## src/rtl/fetch_unit_if.sv

```systemverilog
// Buses of the fetch stage: the instruction-memory request/response channel
// and the valid/ready channel that hands instructions to decode.
interface imem_if #(
  parameter int INSTR_W = 32
);
  logic               req;
  logic [63:0]        addr;
  logic               gnt;
  logic               rvalid;
  logic [INSTR_W-1:0] rdata;

  modport master (output req, addr, input gnt, rvalid, rdata);
  modport slave  (input req, addr, output gnt, rvalid, rdata);
endinterface

interface decode_if #(
  parameter int INSTR_W = 32
);
  logic               valid;
  logic [INSTR_W-1:0] instr;
  logic [63:0]        pc;
  logic               ready;

  modport master (output valid, instr, pc, input ready);
  modport slave  (input valid, instr, pc, output ready);
endinterface

```

## src/rtl/fetch_unit.sv

```systemverilog
// Instruction-fetch stage: owns the PC, issues one memory request at a time and
// holds each fetched instruction until decode takes it or a redirect drops it.
module fetch_unit #(
  parameter logic [63:0] RESET_PC = 64'h0,
  parameter int          INSTR_W  = 32
) (
  input  logic        clk,
  input  logic        rst_n,
  input  logic [63:0] next_pc,
  output logic [63:0] curr_pc,
  output logic        pc_write_en,
  input  logic        redirect,
  output logic        fetch_fault,
  imem_if.master      imem,
  decode_if.master    dec
);
  localparam logic [1:0] IDLE = 2'd0;
  localparam logic [1:0] REQ  = 2'd1;
  localparam logic [1:0] WAIT = 2'd2;
  localparam logic [1:0] HOLD = 2'd3;

  logic [1:0]         state_reg, state_next;
  logic [63:0]        pc_reg, pc_next;
  logic               squash_reg, squash_next;
  logic               req_reg, req_next;
  logic [63:0]        addr_reg, addr_next;
  logic               valid_reg, valid_next;
  logic [INSTR_W-1:0] instr_reg, instr_next;
  logic [63:0]        ipc_reg, ipc_next;
  logic               fault_reg, fault_next;
  logic               enter_req;

  assign pc_write_en = ((state_reg == HOLD) && dec.ready) || (redirect && (state_reg != IDLE));
  assign pc_next     = pc_write_en ? next_pc : pc_reg;

  always_comb begin
    state_next  = state_reg;
    squash_next = squash_reg;
    req_next    = req_reg;
    addr_next   = addr_reg;
    valid_next  = valid_reg;
    instr_next  = instr_reg;
    ipc_next    = ipc_reg;
    fault_next  = 1'b0;
    enter_req   = 1'b0;
    case (state_reg)
      IDLE: begin
        state_next = REQ;
        enter_req  = 1'b1;
      end
      REQ: begin
        if (req_reg) begin
          if (redirect) squash_next = 1'b1;
          if (imem.gnt) begin
            state_next = WAIT;
            req_next   = 1'b0;
          end
        end else if (redirect) begin
          // parked on a misaligned PC: nothing is in flight, just retry with the new PC
          enter_req = 1'b1;
        end
      end
      WAIT: begin
        if (imem.rvalid) begin
          if (squash_reg || redirect) begin
            squash_next = 1'b0;
            state_next  = REQ;
            enter_req   = 1'b1;
          end else begin
            instr_next = imem.rdata;
            ipc_next   = pc_reg;
            valid_next = 1'b1;
            state_next = HOLD;
          end
        end else if (redirect) begin
          squash_next = 1'b1;
        end
      end
      HOLD: begin
        if (redirect || dec.ready) begin
          valid_next = 1'b0;
          state_next = REQ;
          enter_req  = 1'b1;
        end
      end
      default: state_next = IDLE;
    endcase
    // every entry into REQ latches the address it will present, or faults instead
    if (enter_req) begin
      addr_next  = pc_next;
      req_next   = (pc_next[1:0] == 2'b00);
      fault_next = (pc_next[1:0] != 2'b00);
    end
  end

  always_ff @(posedge clk or negedge rst_n) begin
    if (!rst_n) begin
      state_reg  <= IDLE;
      pc_reg     <= RESET_PC;
      squash_reg <= 1'b0;
      req_reg    <= 1'b0;
      addr_reg   <= 64'h0;
      valid_reg  <= 1'b0;
      instr_reg  <= '0;
      ipc_reg    <= 64'h0;
      fault_reg  <= 1'b0;
    end else begin
      state_reg  <= state_next;
      pc_reg     <= pc_next;
      squash_reg <= squash_next;
      req_reg    <= req_next;
      addr_reg   <= addr_next;
      valid_reg  <= valid_next;
      instr_reg  <= instr_next;
      ipc_reg    <= ipc_next;
      fault_reg  <= fault_next;
    end
  end

  assign curr_pc     = pc_reg;
  assign fetch_fault = fault_reg;
  assign imem.req    = req_reg;
  assign imem.addr   = addr_reg;
  assign dec.valid   = valid_reg;
  assign dec.instr   = instr_reg;
  assign dec.pc      = ipc_reg;
endmodule
```

## src/flat_wrapper.sv

```systemverilog
// flat-port wrapper written by rule: the top's interface ports become plain ports
module fetch_unit_flat 
#(
  parameter logic [63:0] RESET_PC = 64'h0,
  parameter int          INSTR_W  = 32
)
  (clk, rst_n, next_pc, curr_pc, pc_write_en, redirect, fetch_fault, imem_req, imem_addr, imem_gnt, imem_rvalid, imem_rdata, dec_valid, dec_instr, dec_pc, dec_ready);
  imem_if #(.INSTR_W(INSTR_W)) imem_i ();
  decode_if #(.INSTR_W(INSTR_W)) dec_i ();
  input  logic clk;
  input  logic rst_n;
  input  logic [63:0] next_pc;
  output logic [63:0] curr_pc;
  output logic pc_write_en;
  input  logic redirect;
  output logic fetch_fault;
  output wire logic [$bits(imem_i.req)-1:0] imem_req;
  output wire logic [$bits(imem_i.addr)-1:0] imem_addr;
  input wire logic [$bits(imem_i.gnt)-1:0] imem_gnt;
  input wire logic [$bits(imem_i.rvalid)-1:0] imem_rvalid;
  input wire logic [$bits(imem_i.rdata)-1:0] imem_rdata;
  output wire logic [$bits(dec_i.valid)-1:0] dec_valid;
  output wire logic [$bits(dec_i.instr)-1:0] dec_instr;
  output wire logic [$bits(dec_i.pc)-1:0] dec_pc;
  input wire logic [$bits(dec_i.ready)-1:0] dec_ready;
  assign imem_req = imem_i.req;
  assign imem_addr = imem_i.addr;
  assign imem_i.gnt = imem_gnt;
  assign imem_i.rvalid = imem_rvalid;
  assign imem_i.rdata = imem_rdata;
  assign dec_valid = dec_i.valid;
  assign dec_instr = dec_i.instr;
  assign dec_pc = dec_i.pc;
  assign dec_i.ready = dec_ready;
  fetch_unit #(.RESET_PC(RESET_PC), .INSTR_W(INSTR_W)) u_core (.clk(clk), .rst_n(rst_n), .next_pc(next_pc), .curr_pc(curr_pc), .pc_write_en(pc_write_en), .redirect(redirect), .fetch_fault(fetch_fault), .imem(imem_i), .dec(dec_i));
endmodule
```

## config.mk

```make
export PLATFORM = asap7
export DESIGN_NAME = fetch_unit_flat
export DESIGN_NICKNAME = d
export VERILOG_FILES = /design/src/rtl/fetch_unit_if.sv /design/src/rtl/fetch_unit.sv /design/src/flat_wrapper.sv
export SDC_FILE = /design/constraint.sdc
export NUM_CORES = 1
export LEC_CHECK = 0
export BUFFER_PORTS_ARGS = -buffer_cell BUFx2_ASAP7_75t_R
export CAP_MARGIN = 5
export CORE_MARGIN = 2.5
export CORE_UTILIZATION = 58
export CORNER = WC
export CTS_CLUSTER_DIAMETER = 8
export DETAILED_ROUTE_END_ITERATION = 12
export GPL_TIMING_DRIVEN = 0
export PLACE_DENSITY_LB_ADDON = 0.15
export SLEW_MARGIN = 20
export SYNTH_ARGS = -nofsm -noshare
export SYNTH_HDL_FRONTEND = slang
export SYNTH_SLANG_ARGS = --single-unit
```

## constraint.sdc

```tcl
# times in ps, capacitances in fF
create_clock -name clk -period 690 [get_ports clk]
set_input_delay 69 -clock clk [delete_from_list [all_inputs] [get_ports clk]]
set_output_delay 69 -clock clk [all_outputs]
set_load 5 [all_outputs]
```

==> results of run 1 <==
through the flow:
step / instances / instance area, sq um / setup TNS [ps]
2_1_floorplan: 1241 / 159.5 / 0
4_1_cts: 1868 / 205.4 / 0
3_5_place_dp: 1689 / 188.6 / 0
5_1_grt: 1908 / 208.3 / 0
3_3_place_gp: 1685 / 186.8 / -17755
6_report: 1908 / 208.3 / 0
critical path, cell delays in order, from the launching register on:
cell	delay, ps
DFFASRHQNx1	129
INVx3	38
AO21x2	55
NAND2x1	32
BUFx6f	44
BUFx6f	39
INVx1	15
BUFx2	42
layer usage:
metal / up-vias / track usage
M4: 261 / 0.06715
M7: - / 0
M1: 4465 / -
M5: 2 / 0.03374
M2: 6781 / 0.2423
M6: 0 / 0
M3: 1291 / 0.2424
cells in the mapped netlist (3+ instances only):
library cell	number	area, sq um
AND2x2	55	4.811
AND3x1	96	8.398
AND4x1	3	0.3062
AO21x1	130	11.37
AO21x2	89	9.083
AOI21x1	3	0.3499
BUFx12f	4	1.050
BUFx2	33	2.406
BUFx3	20	1.750
BUFx4f	3	0.3499
BUFx6f	8	1.166
DFFASRHQNx1	230	87.19
INVx1	228	9.973
INVx2	3	0.1750
NAND2x1	13	1.137
OA21x2	80	8.165
power by group through the flow:
stage | logic, mW | registers (mW) | clock network (mW)
3_5_place_dp | 0.920 | 0.501 | 0
2_1_floorplan | 0.682 | 0.495 | 0
3_3_place_gp | 0.910 | 0.500 | 0
6_report | 0.941 | 0.495 | 0.258
4_1_cts | 0.935 | 0.495 | 0.257
5_1_grt | 0.977 | 0.501 | 0.267
cells by family (layout without fill, tap and decap cells):
logic type      Yosys count  in the layout  synth area share
compound gates          308            308            0.2004
simple gates            173            173            0.1026
flops                   230            230            0.5834
other cells               1            230         0.0002927
buf+inv                 300            851            0.1134
cell type report:
cell class              instances  area [sq um]  share of cell area
well taps                     116         3.383             0.01624
inverters                     232         10.22             0.04907
clock buffers                  48         7.217             0.03465
multi-input cells             481         45.29              0.2174
tie cells                     230         10.06             0.04830
plain buffers                  68         6.721             0.03227
flip-flops and latches        230         87.19              0.4186
repair buffers                503         38.23              0.1835
worst max path at each step:
stage                                    start                                to  slack [ps]  cells after the start
2_1_floorplan  u_core.state_reg[1]$_DFFE_PN0P_  u_core.imem.addr[31]$_DFFE_PN0P_         268                      7
3_3_place_gp                             rst_n  u_core.imem.addr[54]$_DFFE_PN0P_         -95                      1
3_5_place_dp   u_core.state_reg[1]$_DFFE_PN0P_     u_core.dec.pc[59]$_DFFE_PN0P_         223                      7
4_1_cts        u_core.state_reg[1]$_DFFE_PN0P_                       pc_write_en          81                      7
5_1_grt        u_core.state_reg[1]$_DFFE_PN0P_                       pc_write_en          57                      7
6_report       u_core.state_reg[1]$_DFFE_PN0P_                       pc_write_en          80                      7
repair_timing:
| item | 4_1_cts | 5_1_grt |
|---|---|---|
| hold endpoints to repair | 215 | 40 |
| hold buffers | 131 | 40 |
| gates resized for setup | 0 | 0 |
==> flow_metrics.tcl, run 1 <==
set metrics [dict create \
    hold_end "u_core.curr_pc[7]$_DFF_PN0_" \
    wl_per_cell_microns 2.435 \
    switching_share 0.4174 \
    tightest_slew_ps 116.8 \
    ant_nets 0 \
    vias 12800 \
    clock-sinks 230 \
    setup-violations-final 0 \
    ys_ff_latch 230 \
    cp-start-kind "flop" \
    postSynthAreaPerCell_sq_um 0.1477 \
    final_util 0.8322 \
    hold_depth 4 \
    required_ps 621 \
    cts_root_buf "BUFx4" \
    yosys_warnings 1 \
    totalWireLength_mm 4.646 \
    cp_max_fo 10 \
    clkTransAtPathRegs_ps 24 \
    min_from "next_pc[7]" \
    total_power_mw 1.694 \
    antenna_cells 0 \
    arrival_ps 541 \
    grt_pass1_vias 11448 \
    async_flop_share 1.000 \
    min_path_type "input pin to flop" \
    finalCriticalPeriod_ps 609.9 \
    core_sq_um 250.3 \
    area_growth_pct 39.37 \
    cts.htree.levels 1 \
    grt_overflow 0 \
    drc_errors 0 \
    final_cell_mix "BUFx2 (541), DFFASRHQNx1 (230), TIEHIx1 (230)" \
    holdWs_ps 6.451 \
    clkPwrFrac 0.152 \
    initial_core_util 0.5971 \
    ys.flop_type "DFFASRHQNx1" \
    cts_tree "done" \
    wl_m2_mm 1.251 \
    grt_first_pass_wirelength_mm 6.623 \
    clockBufferDepth 3 \
    syn_area_sq_um 149.5 \
    nets 1875 \
    fin_ws_ps 80.08 \
    yosysSeqAreaShare 0.5834 \
    comb_power_share 0.556 \
    wl_m3_mm 2.243 \
    r2r-start "u_core.state_reg[1]$_DFFE_PN0P_" \
    post-route-period-util 0.8839 \
    first_pass_iters 4 \
    reg2regPathDepth 7 \
    cap_violations 0 \
    cts_setup_buffers 0 \
    final_layout_size_suffix_gt1_frac 0.4749 \
    finalHoldViolations 0 \
    gp_congestion 0.5595 \
    die-area_sq_um 443.2 \
    die_x_microns 21.05 \
    power_density_nw_per_um2 8134 \
    netlist_instances 1012 \
    wl_m4_microns 891 \
    grt_max_degree 59 \
    cts-buffers-inserted 27 \
    row_count 58 \
    io_buffer_count 328 \
    worst_slew_margin_rel 0.6351 \
    yosysUniqueCellTypes 29 \
    path_class "flop to output pin" \
    seqPwrFrac 0.292 \
    skew_ps 10.50 \
    dp_slack_ps 222.7 \
    dp_hpwl_mm 3.366 \
    r2r_slack_ps 208 \
    vias_per_cell 6.709 \
    die_y_microns 21.05 \
    grt_setup_unrepaired "false" \
    p_sw_uw 707.2 \
    grt.total_usage 0.1192 \
    p_leak_nw 2186 \
    insertion_delay_ps 142 \
    io-pin-count 330 \
    final-max-slew-violation-count 0 \
    n_fill_cell 1028 \
    r2r_end "u_core.dec.pc[34]$_DFFE_PN0P_" \
    outcome "finished clean" \
    drt_iter0_drc 327 \
    p_int_uw 985.0 \
    cp-end-kind "output pin" \
    fmax_mhz 1640 \
    layout_commonest_cell "BUFx2" \
    ir_drop_uv 4909 \
]
(Power assumes the default switching activity.)
==> inputs of run 2 (changes only) <==
Settings changed: PLACE_DENSITY set to 0.89, PLACE_DENSITY_LB_ADDON 0.15 to unset, RECOVER_POWER set to 25.
==> flow_metrics.tcl, run 2 (synthesis results as in run 1) <==
set metrics [dict create \
    wl_m2_mm 1.294 \
    n_fill_cell 943 \
    wl_m3_mm 2.495 \
    core_sq_um 250.3 \
    grt_pass1_vias 11726 \
    drt_iter0_drc 312 \
    vias_per_cell 6.917 \
    cts_hold_buf 123 \
    insertion_delay_ps 143 \
    io_buffer_count 328 \
    ir_drop_uv 5451 \
    ant_nets 0 \
    final_layout_size_suffix_gt1_frac 0.4746 \
    die_y_microns 21.05 \
    totalWireLength_mm 5.089 \
    grt_setup_unrepaired "false" \
    wl_m4_mm 1.011 \
    clkTransAtPathRegs_ps 25 \
    final_cells 1907 \
    post_cts_resized 0 \
    arrival_ps 541 \
    finalHoldViolations 0 \
    dpl.cell_count 1689 \
    clock-sinks 230 \
    post-route-period-util 0.8840 \
    fmax_mhz 1640 \
    total_power_mw 1.724 \
    cp-start-kind "flop" \
    vias 13190 \
    grt_first_pass_wirelength_mm 6.962 \
    worst_slew_margin_rel -0.2941 \
    required_ps 621 \
    fin_area_sq_um 207.1 \
    cp_max_fo 10 \
    row_count 58 \
    cts_root_buf "BUFx4" \
    antenna_cells 0 \
    area_growth_pct 38.58 \
    layout_commonest_cell "BUFx2" \
    clockBufferDepth 3 \
    grt_overflow 0 \
    final_util 0.8275 \
    cts_setup_buffers 0 \
    r2r_slack_ps 207 \
    skew_ps 11.98 \
    grt.total_usage 0.1263 \
    cts_tree "done" \
    placed_cell_area_sq_um 188.6 \
    drc_errors 0 \
    violations "max-slew violations" \
    cap_violations 0 \
    final-max-slew-violation-count 220 \
    wl_per_cell_microns 2.669 \
    finalCriticalPeriod_ps 609.9 \
    outcome "finished with violations" \
    cts.htree.levels 1 \
    setup-violations-final 0 \
    tightest_slew_ps 414.1 \
    initial_core_util 0.5971 \
    cp-end-kind "output pin" \
    power_density_nw_per_um2 8322 \
    first_pass_iters 4 \
    path_class "flop to output pin" \
    fin_ws_ps 80.07 \
    final_cell_mix "BUFx2 (538), DFFASRHQNx1 (230), TIEHIx1 (230)" \
    gp_congestion 0.5786 \
    die_x_microns 21.05 \
    grt_max_degree 61 \
    dp_hpwl_mm 3.495 \
    nets 1873 \
    p_leak_nw 2158 \
    io-pin-count 330 \
    die-area_sq_um 443.2 \
    min_path_type "input pin to flop" \
    dp_slack_ps 219.9 \
    cts-buffers-inserted 27 \
]
run 2: layout make-up:
type,instances,area [sq um],area share
multi-input combinational,481,45.29,0.2186
sequential,230,87.19,0.4209
tap,116,3.383,0.01633
inverter,232,10.22,0.04935
clock inverter,2,0.1604,0.0007743
clock buffer,47,7.552,0.03646
buffer,68,6.721,0.03245
timing repair buffer,501,36.55,0.1765
tie,230,10.06,0.04857
run 2: worst max-delay path, cell delays in order, from the launching register on:
cell and delay (ps):
DFFASRHQNx1 127, INVx3 38, AO21x2 55, NAND2x1 33, BUFx6f 46, BUFx6f 39, INVx1 14, BUFx2 41
run 2: path summary, 6_finish.rpt:
path,from,to,depth (start not counted)
min in group asynchronous,rst_n,u_core.imem.addr[22]$_DFFE_PN0P_,4
setup reg to reg,u_core.state_reg[1]$_DFFE_PN0P_,u_core.dec.pc[48]$_DFFE_PN0P_,7
hold / removal,next_pc[47],u_core.curr_pc[47]$_DFF_PN0_,4
setup / recovery,u_core.state_reg[1]$_DFFE_PN0P_,pc_write_en,7
max in group asynchronous,rst_n,u_core.imem.addr[54]$_DFFE_PN0P_,6
hold reg to reg,u_core.curr_pc[34]$_DFF_PN0_,u_core.dec.pc[34]$_DFFE_PN0P_,2
run 2: report_power, final:
part	switching [mW]	internal, mW	total [mW]
Sequential	0.0444	0.453	0.498
Clock	0.109	0.163	0.272
Combinational	0.574	0.377	0.953
Total	0.728	0.994	1.72
run 2: stage by stage:
step,setup TNS (ps),hold WS [ps]
after floorplan,0,40.75
after global placement,-16475,93.34
after detailed placement,0,75.08
after CTS,0,0.06740
after global routing,0,-3.486
final,0,5.535
run 2: routing by layer:
layer	vias to the layer above	share of wire	GRT usage
M7	-	0	0
M6	2	0	0
M5	2	0.056	0.03727
M4	277	0.20	0.06794
M3	1595	0.49	0.2640
M2	6852	0.25	0.2497
M1	4462	-	-
==> inputs of run 3 (changes only) <==
==> constraint.sdc (replaced) <==
# times in ps, capacitances in fF
create_clock -name clk -period 690 [get_ports clk]
set_input_delay 138 -clock clk [delete_from_list [all_inputs] [get_ports clk]]
set_output_delay 138 -clock clk [all_outputs]
set_load 5 [all_outputs]
==> flow_metrics.tcl, run 3 (synthesis results as in run 1) <==
set metrics [dict create \
    clkTransAtPathRegs_ps 23 \
    grt_first_pass_wirelength_mm 6.357 \
    path_class "flop to output pin" \
    worst_slew_margin_rel -0.2626 \
    seqPwrFrac 0.293 \
    core_sq_um 250.3 \
    die-area_sq_um 443.2 \
    p_int_uw 984.4 \
    final_layout_size_suffix_gt1_frac 0.4206 \
    final-max-slew-violation-count 220 \
    vias_per_cell 6.716 \
    setup-violations-final 0 \
    timing.critical_path.to "pc_write_en" \
    finalHoldViolations 0 \
    die_y_microns 21.05 \
    worstPathCellList "INVx3 > AO21x2 > NAND2x1 > BUFx6f > BUFx6f > INVx1 > BUFx2" \
    p_leak_nw 2000 \
    die_x_microns 21.05 \
    vias 11685 \
    grt_pass1_vias 10632 \
    fin_ws_ps 18.88 \
    dp_hpwl_mm 3.495 \
    antenna_cells 0 \
    layout_commonest_cell "BUFx2" \
    grt_max_degree 61 \
    post-route-period-util 0.9726 \
    holdWs_ps 27.59 \
    io_buffer_count 328 \
    violations "max-slew violations" \
    min_path_type "input pin to async pin" \
    r2r_end "u_core.dec.pc[48]$_DFFE_PN0P_" \
    io-pin-count 330 \
    cp_max_fo 10 \
    clockBufferDepth 3 \
    area_growth_pct 30.42 \
    r2r-start "u_core.state_reg[1]$_DFFE_PN0P_" \
    cp-start-kind "flop" \
    cts.htree.levels 1 \
    initial_core_util 0.5971 \
    totalWireLength_mm 4.435 \
    tightest_slew_ps 404.0 \
    comb_power_share 0.547 \
    cp-end-kind "output pin" \
    grt_overflow 0 \
    finalCriticalPeriod_ps 671.1 \
    insertion_delay_ps 143 \
    clkPwrFrac 0.160 \
    switching_share 0.4163 \
    ant_nets 0 \
    tns_ps 0 \
    nets 1706 \
    cap_violations 0 \
    cts_root_buf "BUFx4" \
    total_power_mw 1.690 \
    slowest_delay_ps 125 \
    gp_congestion 0.5786 \
    wl_per_cell_microns 2.549 \
    skew_ps 11.52 \
    reg2regPathDepth 7 \
    ir_drop_uv 4725 \
    clock-sinks 230 \
    final_cell_mix "BUFx2 (372), DFFASRHQNx1 (230), TIEHIx1 (230)" \
    cts-buffers-inserted 27 \
    drc_errors 0 \
    first_pass_iters 4 \
    outcome "finished with violations" \
    cp_common_cell "BUFx6f" \
    row_count 58 \
    p_sw_uw 703.5 \
    drt_iter0_drc 310 \
    required_ps 552 \
    fmax_mhz 1490 \
    r2r_slack_ps 208 \
    crit_start "u_core.state_reg[1]$_DFFE_PN0P_" \
    critPathSlowestCell "DFFASRHQNx1" \
    post_cts_resized 0 \
    grt.total_usage 0.1157 \
    arrival_ps 533 \
    power_density_nw_per_um2 8670 \
    cts_tree "done" \
    dp_slack_ps 162.7 \
]
[run 3: critical path, delay by kind of cell (launching register included)]
kind / cells / cell delay, ps
AND/OR/NAND/NOR: 1 / 32
AO/OA/AOI/OAI: 1 / 55
flip-flops: 1 / 125
buffers and inverters: 5 / 177
[run 3: per-stage QoR]
stage,std cells,utilization,instance area [sq um]
6_report,1740,0.7787,194.9
5_1_grt,1740,0.7787,194.9
4_1_cts,1739,0.7847,196.4
3_5_place_dp,1689,0.7536,188.6
3_3_place_gp,1685,0.7462,186.8
2_1_floorplan,1241,-,159.5
[run 3: how the worst min path moves through the flow]
stage	cells after the start	end	start
final	2	u_core.imem.addr[22]$_DFFE_PN0P_	rst_n
after global routing	2	u_core.dec.instr[31]$_DFFE_PN0P_	imem_rdata[31]
after CTS	2	u_core.imem.addr[22]$_DFFE_PN0P_	rst_n
after detailed placement	1	u_core.squash_reg$_DFFE_PN0P_	u_core.squash_reg$_DFFE_PN0P_
after global placement	1	u_core.squash_reg$_DFFE_PN0P_	u_core.squash_reg$_DFFE_PN0P_
after floorplan	1	u_core.squash_reg$_DFFE_PN0P_	u_core.squash_reg$_DFFE_PN0P_
[run 3: metal layers]
metal,up-vias,wire length [microns],GRT usage
M1,4128,-,-
M2,6171,1198,0.2303
M3,1170,2024,0.2283
M4,216,909,0.07191
M5,0,302,0.04089
M6,0,0,0
M7,-,0,0
[run 3: power groups by stage]
stage	Clock, mW	Combinational [mW]	Sequential (mW)
6_report	0.270	0.924	0.495
2_1_floorplan	0	0.682	0.495
3_3_place_gp	0	0.910	0.500
4_1_cts	0.270	0.929	0.495
5_1_grt	0.281	0.959	0.501
3_5_place_dp	0	0.923	0.501
[run 3: final cells by class]
type / count / area (sq um)
Multi-Input combinational cell: 481 / 45.29
Tap cell: 116 / 3.383
Tie cell: 230 / 10.06
Clock buffer: 47 / 7.552
Inverter: 232 / 10.22
Timing Repair Buffer: 334 / 24.35
Sequential cell: 230 / 87.19
Fill cell: 1158 / 55.39
Buffer: 68 / 6.721
Clock inverter: 2 / 0.1604
[run 3: timing repair]
item                       CTS  global route
hold buffers                 1             0
setup endpoints to repair    0             1
setup buffers                0             1
hold endpoints to repair    15             0
